[config.mk]
export PLATFORM = asap7
export DESIGN_NAME = mem_copy_engine
export DESIGN_NICKNAME = d
export VERILOG_FILES = /design/src/rtl/mem_copy_engine.sv
export SDC_FILE = /design/constraint.sdc
export NUM_CORES = 1
export LEC_CHECK = 0
export BUFFER_PORTS_ARGS = -buffer_cell BUFx4_ASAP7_75t_R
export CELL_PAD_IN_SITES_DETAIL_PLACEMENT = 2
export CELL_PAD_IN_SITES_GLOBAL_PLACEMENT = 2
export CORE_MARGIN = 2.5
export CORE_UTILIZATION = 33
export CORNER = WC
export DETAILED_ROUTE_END_ITERATION = 10
export PLACE_DENSITY_LB_ADDON = 0.1
export SLEW_MARGIN = 20
export SYNTH_ARGS = -nofsm -noshare
export SYNTH_HDL_FRONTEND = slang
export SYNTH_SLANG_ARGS = --single-unit
export TNS_END_PERCENT = 50
[constraint.sdc]
# times in ps, capacitances in fF
create_clock -name clk -period 780 [get_ports clk]
set_clock_uncertainty 5 [all_clocks]
set_input_delay 78 -clock clk [delete_from_list [all_inputs] [get_ports clk]]
set_output_delay 78 -clock clk [all_outputs]
set_load 2 [all_outputs]
[src/rtl/mem_copy_engine.sv]
// Single-port-pair RAM block copy engine: moves length words from src_addr to dst_addr,
// choosing copy direction so overlapping ranges copy correctly. Optional MEM_COPY_CHECKSUM_EN adds a checksum output.
module mem_copy_engine #(
    parameter int addr_width = 8,
    parameter int data_width = 32
) (
    input  logic                  clk,
    input  logic                  rst_n,
    input  logic                  start,
    input  logic [addr_width-1:0] src_addr,
    input  logic [addr_width-1:0] dst_addr,
    input  logic [addr_width:0]   length,
    output logic                  busy,
    output logic                  done,
    output logic [addr_width-1:0] mem_read_addr,
    input  logic [data_width-1:0] mem_read_data,
    output logic [addr_width-1:0] mem_write_addr,
    output logic [data_width-1:0] mem_write_data,
    output logic                  mem_pw
`ifdef MEM_COPY_CHECKSUM_EN
    ,
    output logic [data_width-1:0] checksum
`endif
);

    typedef enum logic [1:0] {
        IDLE,
        COPY,
        DONE
    } state_e;

    localparam logic [addr_width-1:0] addr_one  = 1;
    localparam logic [addr_width:0]   count_one = 1;

    state_e                state_q, state_d;
    logic [addr_width-1:0] rd_addr_q, rd_addr_d;
    logic [addr_width-1:0] offset_q, offset_d;
    logic [addr_width:0]   count_q, count_d;
    logic                  desc_q, desc_d;

    logic [addr_width-1:0] diff;
    logic                  desc_req;
    logic                  start_ok;

    // A destination that starts inside the source window must be walked top-down.
    assign diff     = dst_addr - src_addr;
    assign desc_req = ({1'b0, diff} < length) && (diff != '0);
    assign start_ok = (state_q == IDLE) && start;

    // NOTE: every variable written here gets a default first, so no path can infer a latch.
    always_comb begin
        state_d   = state_q;
        rd_addr_d = rd_addr_q;
        offset_d  = offset_q;
        count_d   = count_q;
        desc_d    = desc_q;
        case (state_q)
            IDLE: begin
                if (start) begin
                    if ((length != '0) && (diff != '0)) begin
                        state_d   = COPY;
                        offset_d  = diff;
                        count_d   = length;
                        desc_d    = desc_req;
                        rd_addr_d = desc_req ? src_addr + length[addr_width-1:0] - addr_one
                                             : src_addr;
                    end else begin
                        state_d = DONE;
                    end
                end
            end
            COPY: begin
                // The address is left on the final word so it holds once idle.
                if (count_q == count_one) begin
                    state_d = DONE;
                end else begin
                    count_d   = count_q - count_one;
                    rd_addr_d = desc_q ? rd_addr_q - addr_one : rd_addr_q + addr_one;
                end
            end
            DONE:    state_d = IDLE;
            default: state_d = IDLE;
        endcase
    end

    // NOTE: state registers use non-blocking assignments so all flops update together at the edge.
    always_ff @(posedge clk or negedge rst_n) begin
        if (!rst_n) begin
            state_q   <= IDLE;
            rd_addr_q <= '0;
            offset_q  <= '0;
            count_q   <= '0;
            desc_q    <= 1'b0;
        end else begin
            state_q   <= state_d;
            rd_addr_q <= rd_addr_d;
            offset_q  <= offset_d;
            count_q   <= count_d;
            desc_q    <= desc_d;
        end
    end

    assign busy           = (state_q != IDLE);
    assign done           = (state_q == DONE);
    assign mem_pw         = (state_q == COPY);
    assign mem_read_addr  = rd_addr_q;
    assign mem_write_addr = rd_addr_q + offset_q;
    assign mem_write_data = mem_read_data;

`ifdef MEM_COPY_CHECKSUM_EN
    logic [data_width-1:0] sum_q, sum_d;

    always_comb begin
        sum_d = sum_q;
        if (start_ok) begin
            sum_d = '0;
        end else if (state_q == COPY) begin
            sum_d = sum_q + mem_read_data;
        end
    end

    always_ff @(posedge clk or negedge rst_n) begin
        if (!rst_n) begin
            sum_q <= '0;
        end else begin
            sum_q <= sum_d;
        end
    end

    assign checksum = sum_q;
`endif

endmodule

Word-level counts from Yosys, hierarchy flattened
Index checks and enable logic that the tools add are counted.

storage, ports and cells
  bits in registers = 28
  bits of input ports = 60
  output and inout port bits = 51
  word-level logic and storage cells = 44

operators by class
  add/subtract/negate cells = 7
  order comparisons = 1
  equal/unequal tests = 7
  mux-type cells = 14
  reduce and logical (&&, ||, !) cells = 10

operators by type and width
  operator               count
  $mux W8                5
  $mux W9                3
  $pmux W9 S2            1
  $add A8 B8 Y8          2
  $pmux W8 S2            1
  $sub A8 B1 Y8 const B  2
  $eq A9 B1 Y1 const B   1
  $lt A8 B9 Y1           1
  $reduce_bool A9 Y1     1
  $sub A9 B1 Y9 const B  1
  $add A8 B1 Y8 const B  1
  $reduce_bool A8 Y1     1
  $sub A8 B8 Y8          1
  $mux W2                3
  $ne A2 B1 Y1 const B   2
  $ne A2 B2 Y1 const B   2
  $pmux W2 S2            1
  $reduce_and A4 Y1      1
  $reduce_bool A2 Y1     2
  $reduce_and A3 Y1      1
  $eq A2 B1 Y1 const B   1
  $eq A2 B2 Y1 const B   1
  $logic_and A1 B1 Y1    2
  $logic_not A2 Y1       1
  $reduce_and A2 Y1      1

Logic depth before layout (Yosys ltp)
Gate-level depths: netlist of run 1.

  word-level depth = 7
  mapped depth = 17
  gate-level depth less buffers = 15

Worst setup path before layout of run 1
Ideal clock, no wire load.

  path kind = input to register
  start = input port length[1]
  end = register rd_addr_q[7] (netlist: mem_read_addr[7])
  setup time = 34.9 ps
  arrival = 697.4 ps
  required time = 740.1 ps
  slack = 42.7 ps
  cell stages on the path = 17
  buffers on the path = 2
  path through = BUFx2 > OR2x2 > BUFx2 > AOI22x1 > FAx1 > INVx1 > FAx1 > INVx1 > FAx1 > INVx1 > FAx1 > FAx1 > XNOR2x2 > OR3x1 > OA211x2 > XOR2x2 > AO21x1

between the ends
  longest elaborated chain between the ends = 6

RTL lines
  what                                                  RTL line  source
  from (decl)                                           12        input logic [addr_width:0] length,
  $add A8 B8 Y8 or $lt A8 B9 Y1 (tied branches)         65, 47
  $sub A8 B1 Y8 or $logic_and A1 B1 Y1 (tied branches)  65, 47
  $mux W8                                               65        rd_addr_d = desc_req ? src_addr + length[addr_width-1:0] - addr_one
  $mux W8                                               60        if ((length != '0) && (diff != '0)) begin
  $mux W8                                               59        if (start) begin
  $pmux W8 S2                                           57        case (state_q)
  to (signal assigned)                                  96        rd_addr_q <= rd_addr_d;
  to (decl)                                             36        logic [addr_width-1:0] rd_addr_q, rd_addr_d;

Several ways; a longest one is shown, not always the timed one. The select of a mux whose other input is x is not followed.
A chain may end at the register's enable or synchronous reset.

Final worst setup path of run 1
  start = register offset_q[0]
  end = output port mem_write_addr[7]

between the ends
  longest elaborated chain between the ends = 1

RTL lines
  what                    RTL line  source
  from (decl)             37        logic [addr_width-1:0] offset_q, offset_d;
  from (signal assigned)  97        offset_q <= offset_d;
  $add A8 B8 Y8           107       assign mem_write_addr = rd_addr_q + offset_q;
  to (decl)               17        output logic [addr_width-1:0] mem_write_addr,

No other way between the ends.

==> out/qor.yml, run 1 <==
clocking:
  cts_buffers: 3
  cts-root-buf: "BUFx4"
  path_clk_slew_ps: 47
  h-tree-depth: 1
  cts_tree: "built"
  cts.path.max_buffers: 2
  clk_latency_ps: 82
  clkSinkCount: 28
timing:
  rsz0062_at_grt: "yes"
  worst_slew_pin_slew_ps: 189
  maxSlewHeadroom_pct: 40.8
  final_hold_viol_count: 0
  setup_viol: 0
  max_freq_ghz: 1.28
  fin_crit_sh_pct: 99.9
  fin_setup_tns_ps: 0
  slew_viol_final: 0
  min_period_ps: 779
floorplan:
  core_sq_um: 132
  dieArea_sq_um: 281
  fp.dieH_um: 16.8
  ios: 111
  num_rows: 42
  die_x_um: 16.8
  start_util_pct: 34.4
worst_setup_path:
  startpoint_type: "flip-flop"
  critPathTopFamily: "adder cells"
  cpPeakStageDelay_ps: 103
  cpMaxStageDelayCell: "DFFASRHQNx1"
  reg2reg_to: "mem_read_addr[7]"
  r2r_cells: 10
  worstSetupPathDepth: 14
  startpoint: "offset_q[0]"
  endpoint_kind: "output pin"
  crit_chain: "NOR2x1 > FAx1 > INVx1 > FAx1 > INVx1 > FAx1 > INVx1 > FAx1 > INVx1 > FAx1 > FAx1 > XNOR2x2 > XNOR2x2 > BUFx6f"
  cp.arrival_ps: 696
  cp-endpoint: "mem_write_addr[7]"
  reg2reg_from: "mem_read_addr[0]"
  cp_max_fo: 2
  r2r_slack_ps: 198
  worstSetupPathType: "reg -> out"
  crit_buf_inv: 5
  path_common_cell: "FAx1"
  cp.required_ps: 697
yosys:
  synth_comb_area_leader: "compound AO/OA/AOI/OAI gates"
  yosys.area_share.simple_pct: 20.6
  yosys_most_used_dff: "DFFASRHQNx1"
  synth_top_area_share_pct: 23.3
  ys_seq_elements: 28
  yosys_warnings: 1
  syn_inst: 370
  syn_avg_cell_area_sq_um: 0.123
  yosys.area.top_type: "DFFASRHQNx1"
  synth.distinct_cells: 43
  synth.most_common_cell: "INVx1"
  synth_compound_area_share_pct: 25.2
  netlist_area_sq_um: 45.6
  synth_seq_area_share_pct: 23.3
  synth_commonest_cells: "INVx1 (47), BUFx2 (46), DFFASRHQNx1 (28)"
  ys_async_sr_fraction_pct: 100
  synth_xor_area_share_pct: 10.3
  ys_top_cells_by_area: "DFFASRHQNx1 (23%), XNOR2x2 (7.4%), BUFx2 (7.4%)"
  synth_fa_ha_area_share_pct: 7.14
detailed_routing:
  wirelength_um: 1150
  drc_errors: 0
  drt_iter0_drc: 89
  dr.pass1.iters: 3
  vias_per_cell: 6.72
  dr_total_vias: 3299
  avgRoutedWirePerCell_um: 2.35
  antenna_left: 0
place:
  gp_congestion: 0.560
  portBuffers: 46
  dp.cells: 484
  placed_area_sq_um: 50.6
  hpwl_um: 978
final_layout:
  fin_area_sq_um: 51.2
  area_delta_synth_final_pct: 12.4
  stdcell_count: 491
  final_core_utilization_pct: 38.7
  drive_above_1_share_pct: 40.3
  n_antenna_cell: 0
  nets: 482
grt:
  grt_pass1_vias: 3241
  grt_max_degree: 29
  grtUsageTotal_pct: 4.97
  grt_first_pass_wirelength_um: 1770
  overflow: 0
power_and_ir_drop:
  ir_worst_vdd_v: 0.000651
  fin_total_pwr_uw: 142
  p_per_area_nw_per_um2: 2770
  p_leak_nw: 566
worst_hold_path:
  worstHoldPathType: "in -> async"
status:
  status: "complete, no violations"
flow_run:
  drv_cap: 0
## metrics by stage
step,setup slack [ps],hold WS (ps)
after global routing,-37.2,21.8
after detailed placement,27.8,89.4
after floorplan,42.7,44.8
final,1.13,21.6
after global placement,29.6,86.8
after CTS,-4.88,1.72
## cell families after synthesis
family,count (synthesis)
DFF,28
other,1
AOI/OAI and AO/OA,96
xor gates and xnor gates,29
adders and majority gates,17
and+or+nand+nor,99
buffers and inverters,100
## per-layer routing
metal / track usage, % / share of wire [%] / wire, um / vias to the layer above
M4: 1.64 / 7.6 / 87 / 62
M2: 10.8 / 40 / 462 / 1865
M3: 9.97 / 48 / 549 / 135
M5: 1.76 / 4.5 / 52 / 6
M1: - / - / - / 1231
M7: 0 / 0 / 0 / -
M6: 0.0215 / 0 / 0 / 0
## how the worst min path moves through the flow
stage	from	endpoint	slack, ps	cells past startpoint
2_1_floorplan	rst_n	count_q[0]	45	0
3_3_place_gp	offset_q[7]	offset_q[7]	87	1
3_5_place_dp	offset_q[7]	offset_q[7]	89	1
4_1_cts	rst_n	count_q[4]	2	1
5_1_grt	rst_n	count_q[4]	22	2
6_report	rst_n	count_q[4]	22	2
## registers in the layout, indices dropped and copies added, names as in the netlist
signal and cells:
count_q 9, mem_read_addr 8, offset_q 8, state_q 2, desc_q 1
## timing repair
| item | 4_1_cts | 5_1_grt |
|---|---|---|
| hold endpoints to repair | 0 | 4 |
| pin swaps | 0 | 1 |
| hold buffers | 0 | 1 |
| setup buffers | 2 | 0 |
| setup endpoints to repair | 1 | 1 |
| gates resized for setup | 3 | 0 |
## cells in the final DEF, fill, tap and decap left out, types with 8 or more instances in the layout
master	n
AND2x2	20
AND3x1	15
AND4x1	8
AO21x1	25
AOI21x1	11
BUFx2	8
BUFx4	48
DFFASRHQNx1	28
FAx1	14
INVx1	46
NAND2x1	8
NOR2x1	12
OA21x2	19
OR2x2	10
OR3x1	11
TIEHIx1	28
XNOR2x2	21
## layout make-up
cell class / instances / area [sq um]
fillers: 807 / 81.0
multi-input cells: 241 / 28.8
flip-flops and latches: 28 / 10.6
repair buffers: 56 / 5.55
well taps: 84 / 2.45
inverters: 50 / 2.25
tie cells: 28 / 1.22
clock buffers: 3 / 0.306
clock inverters: 1 / 0.0729
## where the power goes
| group | total, mW | internal (mW) | switching, mW |
|---|---|---|---|
| Combinational | 0.0895 | 0.0495 | 0.0396 |
| Clock | 0.0166 | 0.00594 | 0.0107 |
| Sequential | 0.0357 | 0.0305 | 0.00514 |
| Total | 0.142 | 0.0859 | 0.0554 |
(Power assumes the default switching activity.)
==> inputs of run 2 (changes only) <==
--- a/config.mk
+++ b/config.mk
@@ -8,12 +8,13 @@
 export BUFFER_PORTS_ARGS = -buffer_cell BUFx4_ASAP7_75t_R
 export CELL_PAD_IN_SITES_DETAIL_PLACEMENT = 2
 export CELL_PAD_IN_SITES_GLOBAL_PLACEMENT = 2
+export CORE_ASPECT_RATIO = 0.9
 export CORE_MARGIN = 2.5
 export CORE_UTILIZATION = 33
 export CORNER = WC
 export DETAILED_ROUTE_END_ITERATION = 10
 export PLACE_DENSITY_LB_ADDON = 0.1
-export SLEW_MARGIN = 20
+export RECOVER_POWER = 25
 export SYNTH_ARGS = -nofsm -noshare
 export SYNTH_HDL_FRONTEND = slang
 export SYNTH_SLANG_ARGS = --single-unit
==> out/qor.yml, run 2 (synthesized netlist as in run 1, its figures left out) <==
worst_hold_path:
  worstHoldPathType: "in -> reg"
final_layout:
  n_antenna_cell: 0
  layout_common_cells: "BUFx4 (47), INVx1 (46), DFFASRHQNx1 (28), TIEHIx1 (28), AO21x1 (25)"
  final_common_cell: "BUFx4"
  final_core_utilization_pct: 38.5
  nets: 483
  area_delta_synth_final_pct: 12.4
  num-fill-cells: 811
  drive_above_1_share_pct: 40.4
  largest_reg_flops: 9
  regMostFlops: "count_q"
grt:
  grt_first_pass_wirelength_um: 1740
  grt_max_degree: 29
  overflow: 0
  grt_pass1_vias: 3191
  grtUsageTotal_pct: 4.81
flow_run:
  drv_cap: 0
floorplan:
  num_rows: 40
  start_util_pct: 34.3
  fp.dieH_um: 16.1
  core_sq_um: 133
  ios: 111
  die_x_um: 17.4
  dieArea_sq_um: 281
clocking:
  cts.path.max_buffers: 2
  h-tree-depth: 1
  path_clk_slew_ps: 48
  cts_buffers: 3
  cts_tree: "built"
  clkSinkCount: 28
  cts-root-buf: "BUFx4"
  clk_latency_ps: 82
worst_setup_path:
  path_common_cell: "FAx1"
  crit_chain: "INVx2 > FAx1 > INVx1 > FAx1 > INVx1 > FAx1 > INVx1 > FAx1 > INVx1 > FAx1 > FAx1 > XNOR2x2 > XNOR2x2 > BUFx6f"
  cpMaxStageDelayCell: "DFFASRHQNx1"
  cpPeakStageDelay_ps: 100
  cp.arrival_ps: 689
  startpoint_type: "flip-flop"
  worstSetupPathType: "reg -> out"
  endpoint_kind: "output pin"
  cp.required_ps: 697
  cp_max_fo: 3
place:
  place_ws_ps: 20.0
  hpwl_um: 936
  gp_congestion: 0.535
  portBuffers: 46
detailed_routing:
  drc_errors: 0
  antenna_left: 0
  dr_total_vias: 3285
  avgRoutedWirePerCell_um: 2.31
  vias_per_cell: 6.73
  drt_iter0_drc: 95
  dr.pass1.iters: 4
  wirelength_um: 1130
timing:
  min_period_ps: 772
  worst_slew_pin_slew_ps: 197
  fin_setup_tns_ps: 0
  max_freq_ghz: 1.29
  final_hold_viol_count: 0
  maxSlewHeadroom_pct: 38.5
  fin_crit_sh_pct: 99.0
  setup_ws_ps: 7.63
  slew_viol_final: 0
  rsz0062_at_grt: "yes"
  setup_viol: 0
  hold_slack_ps: 28.5
power_and_ir_drop:
  ir_worst_vdd_v: 0.000608
  p_per_area_nw_per_um2: 2780
  p_leak_nw: 570
  fin_total_pwr_uw: 143
status:
  status: "complete, no violations"
==> run 2: cell types whose count changed in the layout (fill, tap and decap cells not counted) <==
cell	delta
BUFx5	+1
BUFx2	+1
BUFx4	-1
==> run 2: routing by layer <==
metal / routed length (um) / GRT usage, %
M7: 0 / 0
M6: 0 / 0.0429
M5: 50 / 1.80
M4: 85 / 1.55
M3: 504 / 8.91
M2: 484 / 11.2
==> run 2: final timing paths <==
| check | end | slack, ps | start | cells past startpoint |
|---|---|---|---|---|
| setup / recovery | mem_write_addr[7] | 8 | mem_read_addr[1] | 14 |
| hold / removal | count_q[7] | 28 | length[7] | 3 |
| setup reg to reg | mem_read_addr[7] | 215 | mem_read_addr[0] | 10 |
| hold reg to reg | offset_q[7] | 84 | offset_q[7] | 1 |
| max in group asynchronous | mem_read_addr[0] | 680 | rst_n | 2 |
| min in group asynchronous | offset_q[5] | 41 | rst_n | 2 |
==> run 2: report_power, final <==
| group | leakage, nW | switching [mW] | internal [mW] |
|---|---|---|---|
| clock network | 6.01 | 0.0106 | 0.00593 |
| registers | 69.4 | 0.00525 | 0.0305 |
| logic | 495 | 0.0403 | 0.0495 |
==> run 2: worst max-delay path: cells and delay by family (launching register included) <==
kind                     cells  cell delay, ps
XOR/XNOR                     2             106
flip-flops                   1             100
buffers and inverters        6             170
adder cells (fa/ha/maj)      6             232
==> run 2: repair_timing <==
action,CTS,global route
hold buffers,0,1
hold endpoints to repair,0,15
setup buffers,2,1
pin swaps,0,0
gates resized for setup,3,0
setup endpoints to repair,1,1
==> run 2: final cells by class <==
cell class              instances  area [sq um]  share of cell area, %
multi-input cells             241          28.8                   56.2
flip-flops and latches         28          10.6                   20.7
repair buffers                 57          5.64                   11.0
well taps                      80          2.33                   4.56
inverters                      50          2.25                   4.38
tie cells                      28          1.22                   2.39
clock buffers                   3         0.306                  0.598
clock inverters                 1        0.0729                  0.142
==> run 2: metrics by stage <==
step | cell area, sq um | std cells
2_1_floorplan | 46.7 | 397
3_3_place_gp | 50.5 | 480
3_5_place_dp | 50.5 | 480
4_1_cts | 51.1 | 486
5_1_grt | 51.2 | 488
6_report | 51.2 | 488
==> inputs of run 3 (changes only) <==
--- a/config.mk
+++ b/config.mk
@@ -9,7 +9,7 @@
 export CELL_PAD_IN_SITES_DETAIL_PLACEMENT = 2
 export CELL_PAD_IN_SITES_GLOBAL_PLACEMENT = 2
 export CORE_ASPECT_RATIO = 0.9
-export CORE_MARGIN = 2.5
+export CORE_MARGIN = 1
 export CORE_UTILIZATION = 33
 export CORNER = WC
 export DETAILED_ROUTE_END_ITERATION = 10
==> out/qor.yml, run 3 (synthesized netlist as in run 1, its figures left out) <==
timing:
  rsz0062_at_grt: "yes"
  final_hold_viol_count: 0
  slew_viol_final: 0
  maxSlewHeadroom_pct: 38.2
  max_freq_ghz: 1.29
  hold_slack_ps: 29.8
  fin_crit_sh_pct: 99.7
  worst_slew_pin_slew_ps: 198
  setup_viol: 0
  fin_setup_tns_ps: 0
  min_period_ps: 777
  setup_ws_ps: 2.68
place:
  place_ws_ps: 17.2
  gp_congestion: 0.556
  portBuffers: 46
  placed_area_sq_um: 50.5
  dp.cells: 480
  hpwl_um: 894
final_layout:
  stdcell_count: 488
  final_core_utilization_pct: 38.5
  largest_reg_flops: 9
  n_antenna_cell: 0
  area_delta_synth_final_pct: 12.4
  nets: 483
  drive_above_1_share_pct: 40.4
  regMostFlops: "count_q"
  fin_area_sq_um: 51.2
  layout_common_cells: "BUFx4 (47), INVx1 (46), DFFASRHQNx1 (28), TIEHIx1 (28), AO21x1 (25)"
  final_common_cell: "BUFx4"
worst_setup_path:
  r2r_slack_ps: 205
  reg2reg_to: "mem_read_addr[7]"
  startpoint_type: "flip-flop"
  worstSetupPathType: "reg -> out"
  cp_max_fo: 2
  endpoint_kind: "output pin"
  r2r_cells: 10
  cp.arrival_ps: 694
  reg2reg_from: "mem_read_addr[0]"
  cp.required_ps: 697
power_and_ir_drop:
  ir_worst_vdd_v: 0.000664
  swShare_pct: 39.3
  p_per_area_nw_per_um2: 2780
  pwr-share-comb_pct: 63.3
  p_leak_nw: 572
  fin_total_pwr_uw: 142
  power.internal_uw: 85.9
  p_clk_share_pct: 11.6
  p_sw_uw: 56.0
  seqPwrFrac_pct: 25.2
detailed_routing:
  drt_iter0_drc: 53
  drt-m2-wl_um: 471
  routed-wl-m4_um: 54
  drc_errors: 0
  dr.pass1.iters: 3
  dr_total_vias: 3286
  avgRoutedWirePerCell_um: 2.20
  m3WireLength_um: 514
  antenna_left: 0
  vias_per_cell: 6.73
  wirelength_um: 1080
clocking:
  cts-root-buf: "BUFx4"
  cts_tree: "built"
  cts_buffers: 3
  clk_latency_ps: 82
  clkSinkCount: 28
  h-tree-depth: 1
  cts.path.max_buffers: 2
  path_clk_slew_ps: 48
grt:
  overflow: 0
  grtUsageTotal_pct: 7.08
  grt_max_degree: 29
  grt_pass1_vias: 3377
  grt_first_pass_wirelength_um: 1740
worst_hold_path:
  hold_start: "length[7]"
  worstHoldPathType: "in -> reg"
  hold_depth: 3
  worstHoldEndpoint: "count_q[7]"
flow_run:
  drv_cap: 0
floorplan:
  num_rows: 40
  core_sq_um: 133
  start_util_pct: 34.3
  dieArea_sq_um: 189
  fp.dieH_um: 13.1
  die_x_um: 14.4
  ios: 111
status:
  status: "complete, no violations"
## run 3: changes by cell type in the layout (fill, tap and decap cells not counted)
cell	before	now
BUFx6f	2	3
BUFx5	1	0
## run 3: worst max path at each step
stage	to	from	depth (start not counted)	slack, ps
2_1_floorplan	mem_read_addr[7]	length[1]	17	43
6_report	mem_write_addr[7]	mem_read_addr[0]	14	3
5_1_grt	mem_write_addr[7]	mem_read_addr[0]	14	-35
3_5_place_dp	mem_read_addr[7]	src_addr[0]	14	17
4_1_cts	mem_write_addr[7]	mem_read_addr[0]	14	-10
3_3_place_gp	mem_read_addr[7]	src_addr[0]	14	16
## run 3: what timing repair did
| action | in CTS | in global routing |
|---|---|---|
| gates cloned | 0 | 0 |
| setup buffers | 3 | 0 |
| endpoints found under the hold margin | 0 | 2 |
| pin swaps | 6 | 0 |
| hold buffers | 0 | 1 |
| resized for setup | 3 | 0 |
| endpoints found under the setup margin | 1 | 1 |
## run 3: power by group through the flow
stage	Sequential (mW)	Combinational, mW	Clock [mW]
finish	0.0358	0.0901	0.0165
global route	0.0362	0.0955	0.0179
floorplan	0.0356	0.0682	0
detailed placement	0.0368	0.0897	0
global placement	0.0366	0.0892	0
CTS	0.0359	0.0910	0.0172
## run 3: layer usage
layer	GRT usage (%)	vias up	share of wire, %
M1	-	1235	-
M2	16.9	1854	44
M3	14.2	109	48
M4	1.43	82	5.0
M5	1.87	6	3.2
M6	0.0984	0	0
M7	0	-	0
## run 3: cell type report
type | count | area, sq um
clock buffer | 3 | 0.306
tap | 80 | 2.33
timing repair buffer | 57 | 5.67
clock inverter | 1 | 0.0729
inverter | 50 | 2.25
sequential | 28 | 10.6
tie | 28 | 1.22
fill | 812 | 81.7
multi-input combinational | 241 | 28.8
## run 3: critical path, cell delays in order, from the launching register on
cell	delay, ps
DFFASRHQNx1	99
NOR2x1	31
FAx1	36
INVx1	27
FAx1	33
INVx1	28
FAx1	35
INVx1	29
FAx1	37
INVx1	32
FAx1	51
FAx1	42
XNOR2x2	52
XNOR2x2	54
BUFx6f	27
